File: src/rtl/pool_stream_engine_if.sv
// Activation-buffer read port plus pooled-result valid/ready stream.
// The engine uses the master modport; the buffer/packer side uses slave.
interface pool_stream_engine_if #(
    parameter int unsigned OUT_BIN_LEN = 32,
    parameter int unsigned BIN_LEN     = 16,
    parameter int unsigned MAX_H       = 16,
    parameter int unsigned MAX_W       = 16
);
    localparam int unsigned RowW = $clog2(MAX_H);
    localparam int unsigned ColW = $clog2(MAX_W);

    logic                   act_rd_en;
    logic [RowW-1:0]        act_rd_row;
    logic [ColW-1:0]        act_rd_col;
    logic [OUT_BIN_LEN-1:0] act_rd_data;

    logic                   out_valid;
    logic                   out_ready;
    logic [RowW-1:0]        out_row;
    logic [ColW-1:0]        out_col;
    logic [BIN_LEN-1:0]     out_data;

    modport master (
        output act_rd_en, act_rd_row, act_rd_col,
        input  act_rd_data,
        output out_valid, out_row, out_col, out_data,
        input  out_ready
    );

    modport slave (
        input  act_rd_en, act_rd_row, act_rd_col,
        output act_rd_data,
        input  out_valid, out_row, out_col, out_data,
        output out_ready
    );
endinterface

File: src/rtl/pool_stream_engine.sv
// Iterative NONE/MAX/AVG pooling over an activation tile: one buffer read per cycle,
// one accumulator, one saturated result per output position on a valid/ready stream.
module pool_stream_engine #(
    parameter int unsigned OUT_BIN_LEN = 32,
    parameter int unsigned BIN_LEN     = 16,
    parameter int unsigned MAX_H       = 16,
    parameter int unsigned MAX_W       = 16,
    parameter int unsigned MAX_K       = 4,
    localparam int unsigned HW   = $clog2(MAX_H + 1),
    localparam int unsigned WW   = $clog2(MAX_W + 1),
    localparam int unsigned RowW = $clog2(MAX_H),
    localparam int unsigned ColW = $clog2(MAX_W)
) (
    input  logic                      clk_i,
    input  logic                      rst_ni,
    input  logic                      start_i,
    input  logic [1:0]                pool_type_i,
    input  logic [2:0]                pool_stride_i,
    input  logic [2:0]                pool_kernel_size_i,
    input  logic [HW-1:0]             in_height_i,
    input  logic [WW-1:0]             in_width_i,
    pool_stream_engine_if.master      bus,
    output logic                      busy_o,
    output logic                      done_o,
    output logic                      cfg_err_o
);
    localparam int unsigned AccW = OUT_BIN_LEN + 4;
    localparam int unsigned GW   = ((HW > WW) ? HW : WW) + 2;

    localparam logic [2:0] StIdle  = 3'd0;
    localparam logic [2:0] StFetch = 3'd1;
    localparam logic [2:0] StWait  = 3'd2;
    localparam logic [2:0] StEmit  = 3'd3;
    localparam logic [2:0] StDone  = 3'd4;

    localparam logic [1:0] PoolNone = 2'd0;
    localparam logic [1:0] PoolMax  = 2'd1;
    localparam logic [1:0] PoolAvg  = 2'd2;
    localparam logic [1:0] PoolRsvd = 2'd3;

    localparam logic signed [AccW-1:0] SatMax = {{(AccW-BIN_LEN+1){1'b0}}, {(BIN_LEN-1){1'b1}}};
    localparam logic signed [AccW-1:0] SatMin = {{(AccW-BIN_LEN+1){1'b1}}, {(BIN_LEN-1){1'b0}}};

    logic [2:0]             state_q, state_d;
    logic [1:0]             type_q, type_d;
    logic [2:0]             k_q, k_d, s_q, s_d;
    logic [2:0]             kr_q, kr_d, kc_q, kc_d;
    logic [HW-1:0]          h_q, h_d;
    logic [WW-1:0]          w_q, w_d;
    logic [RowW-1:0]        r_q, r_d, rb_q, rb_d;
    logic [ColW-1:0]        c_q, c_d, cb_q, cb_d;
    logic signed [AccW-1:0] acc_q, acc_d;
    logic                   rd_valid_q, rd_first_q;
    logic                   cfg_err_q, cfg_err_d;

    logic                   rd_en, emit;
    logic [2:0]             k_eff, s_eff;
    logic                   cfg_bad;
    logic                   col_fits, row_fits;
    logic signed [AccW-1:0] data_ext, shifted;
    logic [2:0]             avg_shift;
    logic [BIN_LEN-1:0]     result;

    assign rd_en    = (state_q == StFetch);
    assign emit     = (state_q == StEmit);
    assign data_ext = AccW'($signed(bus.act_rd_data));

    // NONE pooling is a 1x1 window with unit stride regardless of the kernel/stride inputs.
    always_comb begin
        k_eff   = (pool_type_i == PoolNone) ? 3'd1 : pool_kernel_size_i;
        s_eff   = (pool_type_i == PoolNone) ? 3'd1 : pool_stride_i;
        cfg_bad = (pool_type_i == PoolRsvd) || (k_eff == 3'd0) || (s_eff == 3'd0) ||
                  (32'(k_eff) > MAX_K) || (32'(k_eff) > 32'(in_height_i)) ||
                  (32'(k_eff) > 32'(in_width_i)) ||
                  ((pool_type_i == PoolAvg) &&
                   !((k_eff == 3'd1) || (k_eff == 3'd2) || (k_eff == 3'd4)));
    end

    // Advance to the next window only while it still lies fully inside the tile.
    assign col_fits = (GW'(cb_q) + GW'(s_q) + GW'(k_q)) <= GW'(w_q);
    assign row_fits = (GW'(rb_q) + GW'(s_q) + GW'(k_q)) <= GW'(h_q);

    always_comb begin
        state_d   = state_q;
        type_d    = type_q;
        k_d       = k_q;
        s_d       = s_q;
        h_d       = h_q;
        w_d       = w_q;
        kr_d      = kr_q;
        kc_d      = kc_q;
        r_d       = r_q;
        c_d       = c_q;
        rb_d      = rb_q;
        cb_d      = cb_q;
        cfg_err_d = 1'b0;
        unique case (state_q)
            StIdle: begin
                if (start_i) begin
                    if (cfg_bad) begin
                        cfg_err_d = 1'b1;
                    end else begin
                        type_d  = pool_type_i;
                        k_d     = k_eff;
                        s_d     = s_eff;
                        h_d     = in_height_i;
                        w_d     = in_width_i;
                        kr_d    = '0;
                        kc_d    = '0;
                        r_d     = '0;
                        c_d     = '0;
                        rb_d    = '0;
                        cb_d    = '0;
                        state_d = StFetch;
                    end
                end
            end
            StFetch: begin
                if (kc_q == k_q - 3'd1) begin
                    kc_d = '0;
                    if (kr_q == k_q - 3'd1) begin
                        kr_d    = '0;
                        state_d = StWait;
                    end else begin
                        kr_d = kr_q + 3'd1;
                    end
                end else begin
                    kc_d = kc_q + 3'd1;
                end
            end
            StWait: state_d = StEmit;
            StEmit: begin
                if (bus.out_ready) begin
                    if (col_fits) begin
                        c_d     = c_q + ColW'(1);
                        cb_d    = cb_q + ColW'(s_q);
                        state_d = StFetch;
                    end else if (row_fits) begin
                        c_d     = '0;
                        cb_d    = '0;
                        r_d     = r_q + RowW'(1);
                        rb_d    = rb_q + RowW'(s_q);
                        state_d = StFetch;
                    end else begin
                        state_d = StDone;
                    end
                end
            end
            StDone:  state_d = StIdle;
            default: state_d = StIdle;
        endcase
    end

    // Read data lands one cycle after the strobe; the window's first element seeds acc.
    always_comb begin
        acc_d = acc_q;
        if (rd_valid_q) begin
            if (rd_first_q) begin
                acc_d = data_ext;
            end else if (type_q == PoolMax) begin
                acc_d = (data_ext > acc_q) ? data_ext : acc_q;
            end else begin
                acc_d = acc_q + data_ext;
            end
        end
    end

    always_comb begin
        case (k_q)
            3'd2:    avg_shift = 3'd2;
            3'd4:    avg_shift = 3'd4;
            default: avg_shift = 3'd0;
        endcase
        shifted = (type_q == PoolAvg) ? (acc_q >>> avg_shift) : acc_q;
        if (shifted > SatMax) begin
            result = SatMax[BIN_LEN-1:0];
        end else if (shifted < SatMin) begin
            result = SatMin[BIN_LEN-1:0];
        end else begin
            result = shifted[BIN_LEN-1:0];
        end
    end

    always_ff @(posedge clk_i or negedge rst_ni) begin
        if (!rst_ni) begin
            state_q    <= StIdle;
            type_q     <= '0;
            k_q        <= '0;
            s_q        <= '0;
            h_q        <= '0;
            w_q        <= '0;
            kr_q       <= '0;
            kc_q       <= '0;
            r_q        <= '0;
            c_q        <= '0;
            rb_q       <= '0;
            cb_q       <= '0;
            acc_q      <= '0;
            rd_valid_q <= 1'b0;
            rd_first_q <= 1'b0;
            cfg_err_q  <= 1'b0;
        end else begin
            state_q    <= state_d;
            type_q     <= type_d;
            k_q        <= k_d;
            s_q        <= s_d;
            h_q        <= h_d;
            w_q        <= w_d;
            kr_q       <= kr_d;
            kc_q       <= kc_d;
            r_q        <= r_d;
            c_q        <= c_d;
            rb_q       <= rb_d;
            cb_q       <= cb_d;
            acc_q      <= acc_d;
            rd_valid_q <= rd_en;
            rd_first_q <= rd_en && (kr_q == 3'd0) && (kc_q == 3'd0);
            cfg_err_q  <= cfg_err_d;
        end
    end

    assign bus.act_rd_en  = rd_en;
    assign bus.act_rd_row = rd_en ? (rb_q + RowW'(kr_q)) : '0;
    assign bus.act_rd_col = rd_en ? (cb_q + ColW'(kc_q)) : '0;
    assign bus.out_valid  = emit;
    assign bus.out_row    = r_q;
    assign bus.out_col    = c_q;
    assign bus.out_data   = emit ? result : '0;

    assign busy_o    = (state_q == StFetch) || (state_q == StWait) || emit;
    assign done_o    = (state_q == StDone);
    assign cfg_err_o = cfg_err_q;
endmodule

File: src/flat_wrapper.sv
// flat-port wrapper written by rule: the top's interface ports become plain ports
module pool_stream_engine_flat 
#(
    parameter int unsigned OUT_BIN_LEN = 32,
    parameter int unsigned BIN_LEN     = 16,
    parameter int unsigned MAX_H       = 16,
    parameter int unsigned MAX_W       = 16,
    parameter int unsigned MAX_K       = 4,
    localparam int unsigned HW   = $clog2(MAX_H + 1),
    localparam int unsigned WW   = $clog2(MAX_W + 1),
    localparam int unsigned RowW = $clog2(MAX_H),
    localparam int unsigned ColW = $clog2(MAX_W)
)
  (clk_i, rst_ni, start_i, pool_type_i, pool_stride_i, pool_kernel_size_i, in_height_i, in_width_i, busy_o, done_o, cfg_err_o, bus_act_rd_en, bus_act_rd_row, bus_act_rd_col, bus_act_rd_data, bus_out_valid, bus_out_row, bus_out_col, bus_out_data, bus_out_ready);
  pool_stream_engine_if #(.OUT_BIN_LEN(OUT_BIN_LEN), .BIN_LEN(BIN_LEN), .MAX_H(MAX_H), .MAX_W(MAX_W)) bus_i ();
  input  logic clk_i;
  input  logic rst_ni;
  input  logic start_i;
  input  logic [1:0] pool_type_i;
  input  logic [2:0] pool_stride_i;
  input  logic [2:0] pool_kernel_size_i;
  input  logic [HW-1:0] in_height_i;
  input  logic [WW-1:0] in_width_i;
  output logic busy_o;
  output logic done_o;
  output logic cfg_err_o;
  output wire logic [$bits(bus_i.act_rd_en)-1:0] bus_act_rd_en;
  output wire logic [$bits(bus_i.act_rd_row)-1:0] bus_act_rd_row;
  output wire logic [$bits(bus_i.act_rd_col)-1:0] bus_act_rd_col;
  input wire logic [$bits(bus_i.act_rd_data)-1:0] bus_act_rd_data;
  output wire logic [$bits(bus_i.out_valid)-1:0] bus_out_valid;
  output wire logic [$bits(bus_i.out_row)-1:0] bus_out_row;
  output wire logic [$bits(bus_i.out_col)-1:0] bus_out_col;
  output wire logic [$bits(bus_i.out_data)-1:0] bus_out_data;
  input wire logic [$bits(bus_i.out_ready)-1:0] bus_out_ready;
  assign bus_act_rd_en = bus_i.act_rd_en;
  assign bus_act_rd_row = bus_i.act_rd_row;
  assign bus_act_rd_col = bus_i.act_rd_col;
  assign bus_i.act_rd_data = bus_act_rd_data;
  assign bus_out_valid = bus_i.out_valid;
  assign bus_out_row = bus_i.out_row;
  assign bus_out_col = bus_i.out_col;
  assign bus_out_data = bus_i.out_data;
  assign bus_i.out_ready = bus_out_ready;
  pool_stream_engine #(.OUT_BIN_LEN(OUT_BIN_LEN), .BIN_LEN(BIN_LEN), .MAX_H(MAX_H), .MAX_W(MAX_W), .MAX_K(MAX_K)) u_core (.clk_i(clk_i), .rst_ni(rst_ni), .start_i(start_i), .pool_type_i(pool_type_i), .pool_stride_i(pool_stride_i), .pool_kernel_size_i(pool_kernel_size_i), .in_height_i(in_height_i), .in_width_i(in_width_i), .bus(bus_i), .busy_o(busy_o), .done_o(done_o), .cfg_err_o(cfg_err_o));
endmodule
File: config.mk
export PLATFORM = ihp-sg13g2
export DESIGN_NAME = pool_stream_engine_flat
export DESIGN_NICKNAME = d
export VERILOG_FILES = /design/src/rtl/pool_stream_engine_if.sv /design/src/rtl/pool_stream_engine.sv /design/src/flat_wrapper.sv
export SDC_FILE = /design/constraint.sdc
export NUM_CORES = 1
export LEC_CHECK = 0
export BUFFER_PORTS_ARGS = -buffer_cell sg13g2_buf_2
export CAP_MARGIN = 20
export CORE_MARGIN = 20
export CORE_UTILIZATION = 34
export DETAILED_ROUTE_END_ITERATION = 6
export GPL_ROUTABILITY_DRIVEN = 0
export GPL_TIMING_DRIVEN = 0
export REMOVE_ABC_BUFFERS = 1
export SLEW_MARGIN = 20
export SYNTH_ARGS = -nofsm -noshare
export SYNTH_HDL_FRONTEND = slang
export SYNTH_SLANG_ARGS = --single-unit
File: constraint.sdc
create_clock -name clk_i -period 2.4 [get_ports clk_i]
set_input_delay 0.24 -clock clk_i [delete_from_list [all_inputs] [get_ports clk_i]]
set_output_delay 0.24 -clock clk_i [all_outputs]
set_load 0.005 [all_outputs]
==> results.py, run 1 <==
metrics = {
    "die": {
        "start_util": 0.350,
        "ios": 91,
        "row_count": 57,
        "die_h_um": 262,
        "tapCellCount": 0,
        "die_width_um": 262,
        "coreArea_um2": 47700,
        "die-area_um2": 68500,
    },
    "synth": {
        "synth_common_cells": "o21ai_1, nand2_1, nor2_1",
        "syn_inst": 1412,
        "synth_largest_area_cell": "dfrbpq_1",
        "synth_cell_types": 35,
        "synth_top_area_share": 0.241,
        "synthFlopType": "dfrbpq_1",
        "syn_area_per_cell_um2": 11.8,
        "synth_area_um2": 16700,
        "yosysMostFrequentCell": "o21ai_1",
        "synth.area.top_cells": "dfrbpq_1, o21ai_1, a22oi_1",
        "ys_seq_area_frac": 0.241,
        "ys_ff_latch": 82,
        "yosysWarnings": 1,
    },
    "pwr": {
        "p_leak_nw": 1830,
        "worst_ir_drop_vdd_v": 0.0132,
        "power_density_nw_per_um2": 353,
        "power_mw": 7.06,
    },
    "worst_hold_path": {
        "holdCritPathClass": "in -> reg",
        "holdCritStartpoint": "start_i",
    },
    "global_route": {
        "grt_max_degree": 17,
        "antenna_found_initial": 0,
        "grt_first_pass_wirelength_um": 67900,
        "grt_pass1_vias": 10263,
        "grt_overflow": 0,
        "grt_use_total": 0.0831,
    },
    "clock_tree": {
        "holdBufCountCts": 0,
        "clock_latency_ns": 0.30,
        "clockBufferDepth": 2,
        "cts_sinks": 82,
        "clk_pin_slew_ns": 0.03,
        "cts_tree": "built",
        "root_buffer": "buf_8",
        "cts_buffers": 17,
        "ctsHtreeMaxLevel": 4,
    },
    "sta": {
        "finalWorstSetupSlack_ns": -0.311,
        "rsz0062_at_grt": "true",
        "drv_fanout": 1,
        "worst_slew_pin_slew_ns": 0.508,
        "min_period_ns": 2.71,
        "slew-limit-headroom": 0.797,
        "fmax_mhz": 369,
        "fin_skew_ns": 0.00416,
        "final.setup.tns_ns": -4.35,
        "hold_viol": 0,
        "timing.final.crit_share": 1.13,
        "setup_viol": 15,
        "finalMaxSlewViolations": 0,
    },
    "layout": {
        "antennaDiodeCount": 0,
        "fin_cells": 1650,
        "drive_gt1_frac": 0.153,
        "area_growth_pct": 19.7,
        "finalNetCount": 1692,
        "final_cell_area_um2": 20000,
    },
    "run_status": {
        "violations": "fanout limit, setup timing",
        "outcome": "finished with violations",
    },
    "drt": {
        "wl_metal4_um": 3380,
        "routed_wl_um": 45400,
        "drt_pass1_iterations": 5,
        "avgRoutedWirePerCell_um": 27.5,
        "drc": 0,
        "ant_nets": 0,
        "drtIter0Drc": 742,
        "wl_metal3_um": 19900,
        "vias_per_cell": 6.73,
        "wl_metal2_um": 22000,
        "vias": 11105,
    },
    "worst_setup_path": {
        "critPathArrivalTime_ns": 2.47,
        "path_class": "reg -> out",
        "r2r-start": "u_core.k_q[0]",
        "crit_start": "u_core.k_q[1]",
        "start_kind": "flip-flop",
        "cp_data_required_time_ns": 2.16,
        "cp-end-kind": "primary output",
        "max_stage_delay_ns": 0.21,
        "cp_common_cell": "o21ai_1",
        "cpMaxStageDelayCell": "dfrbpq_2",
        "cp_cell_sequence": "nor2b_2 > and2_2 > buf_8 > o21ai_1 > buf_4 > buf_16 > nand2_2 > o21ai_1 > nor4_2 > nand4_1 > nor4_2 > nand3_1 > a21o_2 > buf_8 > buf_16 > o21ai_1 > buf_2",
        "crit_fanout": 8,
    },
    "placed_design": {
        "post-dp-hpwl_um": 33900,
        "place_area_um2": 17200,
        "post-place-ws_ns": -1.30,
        "dp.cells": 1494,
        "port_buffers": 90,
    },
    "run": {
        "drv_cap": 0,
    },
}
-- final timing paths --
check / to / slack, ns / cells after the start
max: bus_out_data[9] / -0.31 / 17
min: u_core.cfg_err_o / 0.11 / 3
max reg2reg: u_core.bus.out_row[3] / 0.02 / 17
min reg2reg: u_core.rd_first_q / 0.26 / 1
max in group asynchronous: u_core.cb_q[1] / 1.10 / 6
min in group asynchronous: u_core.rd_valid_q / 0.55 / 3
-- through the flow --
stage | hold WS, ns | utilization
floorplan | 0.281 | -
global placement | 0.304 | 0.340
detailed placement | 0.252 | 0.362
CTS | 0.0625 | 0.397
global route | 0.0758 | 0.419
finish | 0.109 | 0.419
-- where the power goes --
group / internal [mW] / total (mW) / switching [mW]
clock network: 1.02 / 1.53 / 0.516
logic: 1.28 / 3.06 / 1.77
registers: 2.23 / 2.47 / 0.234
-- logic make-up after synthesis --
| kind of cell | after synthesis | synth area share |
|---|---|---|
| simple gates | 543 | 0.285 |
| compound gates | 444 | 0.268 |
| buf+inv | 243 | 0.109 |
| flops | 82 | 0.241 |
| xor+xnor | 53 | 0.0461 |
| mux | 47 | 0.0511 |
-- layout by cell type (no fill, tap or decap), types with 14 or more instances in the layout --
| master | Yosys | routed |
|---|---|---|
| buf_4 | 8 | 18 |
| nor4_1 | 24 | 14 |
| xor2_1 | 19 | 19 |
| dfrbpq_1 | 82 | 65 |
| or2_1 | 22 | 19 |
| a21oi_1 | 79 | 70 |
| nand2_1 | 131 | 126 |
| nand4_1 | 18 | 18 |
| xnor2_1 | 34 | 34 |
| a21o_1 | 35 | 34 |
| buf_16 | 0 | 24 |
| mux2_1 | 47 | 47 |
| dfrbpq_2 | 0 | 17 |
| a221oi_1 | 25 | 25 |
| and2_1 | 32 | 29 |
| nor3_1 | 44 | 40 |
| buf_8 | 6 | 16 |
| nor2b_1 | 35 | 32 |
| a21oi_2 | 5 | 14 |
| a22oi_1 | 90 | 90 |
| nand2b_1 | 36 | 36 |
| nor2_1 | 116 | 113 |
| buf_1 | 102 | 198 |
| o21ai_1 | 210 | 210 |
| nand3_1 | 40 | 40 |
| inv_1 | 89 | 102 |
| buf_2 | 37 | 121 |
-- flip-flops by register name (all words and copies together), names as in the netlist --
register and cells:
u_core.acc_q 36, u_core.h_q 5, u_core.state_q 3, u_core.k_q 3, u_core.cb_q 4, u_core.rb_q 4, u_core.s_q 3, u_core.w_q 5
u_core.rd_first_q 1, u_core.rd_valid_q 1, u_core.bus.out_col 4, u_core.kr_q 3, u_core.type_q 2, u_core.cfg_err_o 1, u_core.bus.out_row 4, u_core.kc_q 3
-- layout make-up --
cell class | instances | area [um2]
flip-flops and latches | 82 | 4050
repair buffers | 360 | 3510
inverters | 90 | 508
fillers | 3048 | 27700
multi-input cells | 1087 | 11100
clock inverters | 14 | 76.2
clock buffers | 17 | 749
-- critical path, delay by kind of cell (launching register included) --
| family | cells | cell delay [ns] |
|---|---|---|
| AOI/OAI and AO/OA | 4 | 0.46 |
| buffers and inverters | 6 | 0.58 |
| DFF | 1 | 0.21 |
| and+or+nand+nor | 7 | 0.92 |
-- repair_timing --
action,4_1_cts,5_1_grt
gates cloned,0,0
endpoints found under the setup margin,69,56
gates resized for setup,97,92
setup buffers,51,93
pin swaps,46,56
-- per-layer routing --
metal   vias to the layer above  share of wire  GRT usage
Metal4                        4          0.075    0.00492
Metal2                     5107           0.49      0.202
Metal3                      551           0.44      0.133
Metal5                        -        0.00055          0
Metal1                     5443              -          -
(Power assumes the default switching activity.)
==> run 2: changes to the inputs <==
CORE_MARGIN = 22   (was 20)
==> run 2 against run 1 <==
Effect of this change: the run still ends with fanout limit, setup timing unresolved; critical path depth shrank 4; sequential share of layout area about the same; die area rose by 3.1%; worst hold slack got worse by 0.015 ns; global-route usage decreased by 0.19 points; power is 0.46% lower; worst setup slack better by 0.13 ns; combinational power down 1%; sequential power about the same; final area fell by 0.33%; critical path type unchanged.
==> results.py, run 2 (same netlist as run 1, synthesis figures left out) <==
metrics = {
    "layout": {
        "fin_util": 0.411,
        "area_growth_pct": 19.3,
        "antennaDiodeCount": 0,
        "final_cell_area_um2": 19900,
        "final_common_cell": "o21ai_1",
        "largest_register_ffs": 36,
        "regMostFlops": "u_core.acc_q",
        "largestRegisters": "u_core.acc_q x36, u_core.h_q x5, u_core.w_q x5",
        "multi_input_area_um2": 11100,
        "layout_common_cells": "o21ai_1, buf_1, nand2_1",
        "fillers": 3115,
        "fin_cells": 1659,
        "ff_latch_area_um2": 4040,
        "finalNetCount": 1701,
        "drive_gt1_frac": 0.149,
    },
    "drt": {
        "vias": 11000,
        "vias_per_cell": 6.63,
        "avgRoutedWirePerCell_um": 27.3,
        "drtIter0Drc": 589,
        "wl_metal2_um": 22500,
        "wl_metal3_um": 20300,
        "routed_wl_um": 45300,
        "drt_pass1_iterations": 5,
        "drc": 0,
        "wl_metal4_um": 2460,
        "ant_nets": 0,
    },
    "run_status": {
        "outcome": "finished with violations",
        "violations": "fanout limit, setup timing",
    },
    "clock_tree": {
        "clockBufferDepth": 2,
        "root_buffer": "buf_8",
        "clk_pin_slew_ns": 0.03,
        "holdBufCountCts": 0,
        "cts_sinks": 82,
        "clock_latency_ns": 0.30,
        "ctsHtreeMaxLevel": 4,
        "cts_buffers": 17,
        "cts_tree": "built",
    },
    "pwr": {
        "p_leak_nw": 1890,
        "worst_ir_drop_vdd_v": 0.0100,
        "power_density_nw_per_um2": 352,
    },
    "global_route": {
        "grt_overflow": 0,
        "grt_max_degree": 17,
        "grt_use_total": 0.0811,
        "grt_pass1_vias": 10297,
        "grt_first_pass_wirelength_um": 67500,
        "antenna_found_initial": 0,
    },
    "worst_setup_path": {
        "cp_common_cell": "buf_1",
        "path_class": "reg -> out",
        "cp-end-kind": "primary output",
        "cpMaxStageDelayCell": "dfrbpq_1",
        "crit_fanout": 8,
        "cp_data_required_time_ns": 2.16,
        "r2r_slack_ns": -0.08,
        "cp_cell_sequence": "nand2b_1 > buf_1 > buf_1 > buf_1 > o21ai_1 > buf_1 > nor4_2 > nand4_1 > nor4_2 > nand3_1 > a21o_2 > o21ai_1 > buf_2",
        "critPathArrivalTime_ns": 2.34,
        "critPathBufInv": 5,
        "crit_family": "buffers and inverters",
        "start_kind": "flip-flop",
        "max_stage_delay_ns": 0.21,
    },
    "worst_hold_path": {
        "holdCritPathClass": "in -> reg",
    },
    "sta": {
        "finalMaxSlewViolations": 0,
        "fin_skew_ns": 0.00430,
        "hold_viol": 0,
        "drv_fanout": 1,
        "min_period_ns": 2.58,
        "rsz0062_at_grt": "true",
        "slew-limit-headroom": 0.792,
        "finalWorstSetupSlack_ns": -0.185,
        "setup_viol": 28,
        "worst_slew_pin_slew_ns": 0.521,
        "fmax_mhz": 387,
        "hold_slack_ns": 0.0945,
        "timing.final.crit_share": 1.08,
    },
    "placed_design": {
        "place_area_um2": 17200,
        "post-dp-hpwl_um": 34100,
        "dp.cells": 1495,
        "port_buffers": 90,
    },
    "die": {
        "tapCellCount": 0,
        "row_count": 58,
        "die_width_um": 266,
        "start_util": 0.344,
        "ios": 91,
        "coreArea_um2": 48500,
        "die_h_um": 266,
        "die-area_um2": 70600,
    },
    "run": {
        "drv_cap": 0,
    },
}
## run 2: repair_timing
item / 4_1_cts / 5_1_grt
setup buffers: 68 / 82
gates cloned: 0 / 0
resized for setup: 101 / 82
pin swaps: 40 / 71
endpoints found under the setup margin: 69 / 65
## run 2: metrics by stage
stage / power (mW) / worst slack (ns) / TNS (ns)
after global placement: 4.96 / -1.86 / -83.52
final: 7.03 / -0.185 / -2.86
after global routing: 7.41 / -0.377 / -8.52
after floorplan: 4.38 / -0.573 / -8.74
after CTS: 6.74 / -0.312 / -4.36
after detailed placement: 5.11 / -1.49 / -55.84
## run 2: worst paths after layout
check                                      start                end  depth (start not counted)
worst max-delay path            u_core.type_q[0]    bus_out_data[4]                         13
worst min-delay path                     start_i   u_core.cfg_err_o                          3
worst max register to register     u_core.k_q[0]     u_core.rb_q[3]                         17
worst min register to register    u_core.kr_q[1]  u_core.rd_first_q                          1
max in group asynchronous                 rst_ni     u_core.cb_q[2]                          5
min in group asynchronous                 rst_ni  u_core.rd_valid_q                          2
## run 2: per-layer routing
layer / global-route usage / vias to the layer above / share of wire
Metal3: 0.134 / 457 / 0.45
Metal5: 0 / - / 0.0018
Metal2: 0.197 / 5066 / 0.50
Metal4: 0.000435 / 11 / 0.054
Metal1: - / 5466 / -
## run 2: area by class of cell
class                           instances  area share
Multi-Input combinational cell       1087       0.555
Sequential cell                        82       0.203
Timing Repair Buffer                  369       0.174
Clock buffer                           17      0.0376
Inverter                               90      0.0259
Clock inverter                         14     0.00382
## run 2: worst reg2reg max path, stage by stage, from the launching register on
cell	delay, ns
dfrbpq_2	0.22
buf_2	0.10
buf_8	0.08
buf_16	0.07
xor2_1	0.11
a221oi_1	0.17
o21ai_1	0.09
buf_2	0.11
o21ai_1	0.19
a21o_1	0.17
and4_1	0.16
nor2_1	0.04
a221oi_1	0.22
o21ai_1	0.15
buf_4	0.13
buf_8	0.08
and2_2	0.13
a22oi_1	0.11
## run 2: power breakdown
group	total (mW)	switching, mW	internal (mW)
clock network	1.53	0.515	1.02
registers	2.47	0.239	2.23
logic	3.02	1.74	1.28
==> run 3: changes to the inputs <==
CELL_PAD_IN_SITES_DETAIL_PLACEMENT = 0   (was unset)
CELL_PAD_IN_SITES_GLOBAL_PLACEMENT = 1   (was unset)
PLACE_DENSITY_LB_ADDON = 0.1   (was unset)
==> run 3 against run 2 <==
Effect of this change: critical path depth rose by 8; highest routed layer unchanged; the flow still finishes with violations (fanout limit, setup timing); utilization rose by 0.70 points; clock power rose by 4%; via count fell by 2.6%; largest cell class unchanged.
==> results.py, run 3 (same netlist as run 1, synthesis figures left out) <==
metrics = {
    "run_status": {
        "outcome": "finished with violations",
        "violations": "fanout limit, setup timing",
    },
    "global_route": {
        "grt_overflow": 0,
        "grt_pass1_vias": 10405,
        "grt_first_pass_wirelength_um": 72100,
        "grt_use_total": 0.0888,
        "grt_max_degree": 17,
        "antenna_found_initial": 0,
    },
    "sta": {
        "hold_slack_ns": 0.114,
        "finalMaxSlewViolations": 0,
        "drv_fanout": 1,
        "rsz0062_at_grt": "true",
        "finalWorstSetupSlack_ns": -0.420,
        "min_period_ns": 2.82,
        "hold_viol": 0,
        "timing.final.crit_share": 1.17,
        "slew-limit-headroom": 0.793,
        "setup_viol": 15,
        "final.setup.tns_ns": -5.84,
        "worst_slew_pin_slew_ns": 0.519,
        "fin_skew_ns": 0.00818,
        "fmax_mhz": 355,
    },
    "layout": {
        "final_cell_area_um2": 20300,
        "area_growth_pct": 21.3,
        "largest_register_ffs": 36,
        "largestRegisters": "u_core.acc_q x36, u_core.h_q x5, u_core.w_q x5",
        "drive_gt1_frac": 0.161,
        "final_common_cell": "o21ai_1",
        "layout_common_cells": "o21ai_1, buf_1, nand2_1",
        "fin_cells": 1649,
        "regMostFlops": "u_core.acc_q",
        "antennaDiodeCount": 0,
        "finalNetCount": 1691,
    },
    "drt": {
        "wl_metal4_um": 1870,
        "drc": 0,
        "avgRoutedWirePerCell_um": 29.2,
        "ant_nets": 0,
        "vias_per_cell": 6.50,
        "wl_metal2_um": 24900,
        "vias": 10714,
        "drt_pass1_iterations": 4,
        "wl_metal3_um": 21300,
        "drtIter0Drc": 575,
        "routed_wl_um": 48100,
    },
    "pwr": {
        "sequentialPowerShare": 0.348,
        "power_mw": 7.10,
        "pwr-share-comb": 0.428,
        "power_density_nw_per_um2": 350,
        "p_leak_nw": 1860,
        "clkPwrFrac": 0.224,
        "switching_share": 0.362,
        "power.internal_mw": 4.52,
        "worst_ir_drop_vdd_v": 0.00954,
        "p_switching_mw": 2.57,
    },
    "clock_tree": {
        "root_buffer": "buf_8",
        "holdBufCountCts": 0,
        "clock_latency_ns": 0.31,
        "cts_tree": "built",
        "clockBufferDepth": 2,
        "cts_sinks": 82,
        "ctsHtreeMaxLevel": 4,
        "cts_buffers": 17,
        "clk_pin_slew_ns": 0.03,
    },
    "placed_design": {
        "port_buffers": 90,
        "post-dp-hpwl_um": 36600,
        "dp.cells": 1497,
        "place_area_um2": 17300,
    },
    "worst_setup_path": {
        "r2r-start": "u_core.s_q[0]",
        "crit_fanout": 8,
        "cp-end-kind": "primary output",
        "start_kind": "flip-flop",
        "r2r_slack_ns": 0.02,
        "r2r_cells": 19,
        "r2r_end": "u_core.bus.out_row[2]",
        "cp_data_required_time_ns": 2.16,
        "critPathArrivalTime_ns": 2.58,
        "path_class": "reg -> out",
    },
    "die": {
        "row_count": 58,
        "coreArea_um2": 48500,
        "start_util": 0.344,
        "die_width_um": 266,
        "die-area_um2": 70600,
        "tapCellCount": 0,
        "ios": 91,
        "die_h_um": 266,
    },
    "worst_hold_path": {
        "holdCritStartpoint": "start_i",
        "hold-path-endpoint": "u_core.cfg_err_o",
        "min_path_cells": 3,
        "holdCritPathClass": "in -> reg",
    },
    "run": {
        "drv_cap": 0,
    },
}
[run 3: per-stage QoR]
step | setup slack [ns] | utilization
2_1_floorplan | -0.573 | -
3_3_place_gp | -2.38 | 0.334
3_5_place_dp | -1.43 | 0.356
4_1_cts | -0.408 | 0.392
5_1_grt | -0.643 | 0.418
6_report | -0.420 | 0.418
[run 3: critical path, cell delays in order (launching register included)]
cell and delay (ns):
dfrbpq_2 0.21, buf_8 0.08, nor2b_2 0.10, and2_2 0.14, buf_8 0.08, o21ai_1 0.07
buf_2 0.11, buf_8 0.08, buf_16 0.07, buf_16 0.07, nand2_2 0.03, o21ai_1 0.09
buf_1 0.09, nor4_1 0.10, nand4_1 0.16, nor4_2 0.12, nand3_1 0.12, a21o_2 0.19
buf_8 0.09, buf_16 0.07, o21ai_1 0.09, buf_2 0.10
[run 3: layer usage]
metal   GRT usage  vias to the layer above  share of wire
Metal4    0.00342                        4          0.039
Metal5          0                        -        0.00083
Metal3      0.141                      268           0.44
Metal1          -                     5445              -
Metal2      0.219                     4997           0.52
[run 3: what timing repair did]
action / in CTS / in global routing
pin swaps: 36 / 63
setup buffers: 51 / 81
gates resized for setup: 106 / 106
endpoints found under the setup margin: 69 / 66
[run 3: worst max path at each step]
| stage | from | endpoint | slack (ns) | cells after the start |
|---|---|---|---|---|
| after global placement | u_core.k_q[2] | bus_out_data[4] | -2.38 | 13 |
| after floorplan | u_core.k_q[2] | bus_out_data[10] | -0.57 | 12 |
| after global routing | u_core.k_q[1] | bus_out_data[9] | -0.64 | 21 |
| final | u_core.k_q[1] | bus_out_data[9] | -0.42 | 21 |
| after CTS | u_core.k_q[1] | bus_out_data[4] | -0.41 | 18 |
| after detailed placement | u_core.k_q[2] | bus_out_data[9] | -1.43 | 23 |
[run 3: cell type report]
type                            count  area (um2)
Sequential cell                    82        4040
Multi-Input combinational cell   1087       11100
Clock buffer                       17         749
Clock inverter                     14        76.2
Timing Repair Buffer              359        3760
Inverter                           90         533
Fill cell                        3207       28200
[run 3: power by group through the flow]
| stage | sequential [mW] | clock, mW | combinational (mW) |
|---|---|---|---|
| after detailed placement | 2.47 | 0 | 2.72 |
| final | 2.47 | 1.59 | 3.04 |
| after floorplan | 2.48 | 0 | 1.90 |
| after CTS | 2.46 | 1.62 | 2.83 |
| after global placement | 2.62 | 0 | 2.48 |
| after global routing | 2.50 | 1.69 | 3.37 |
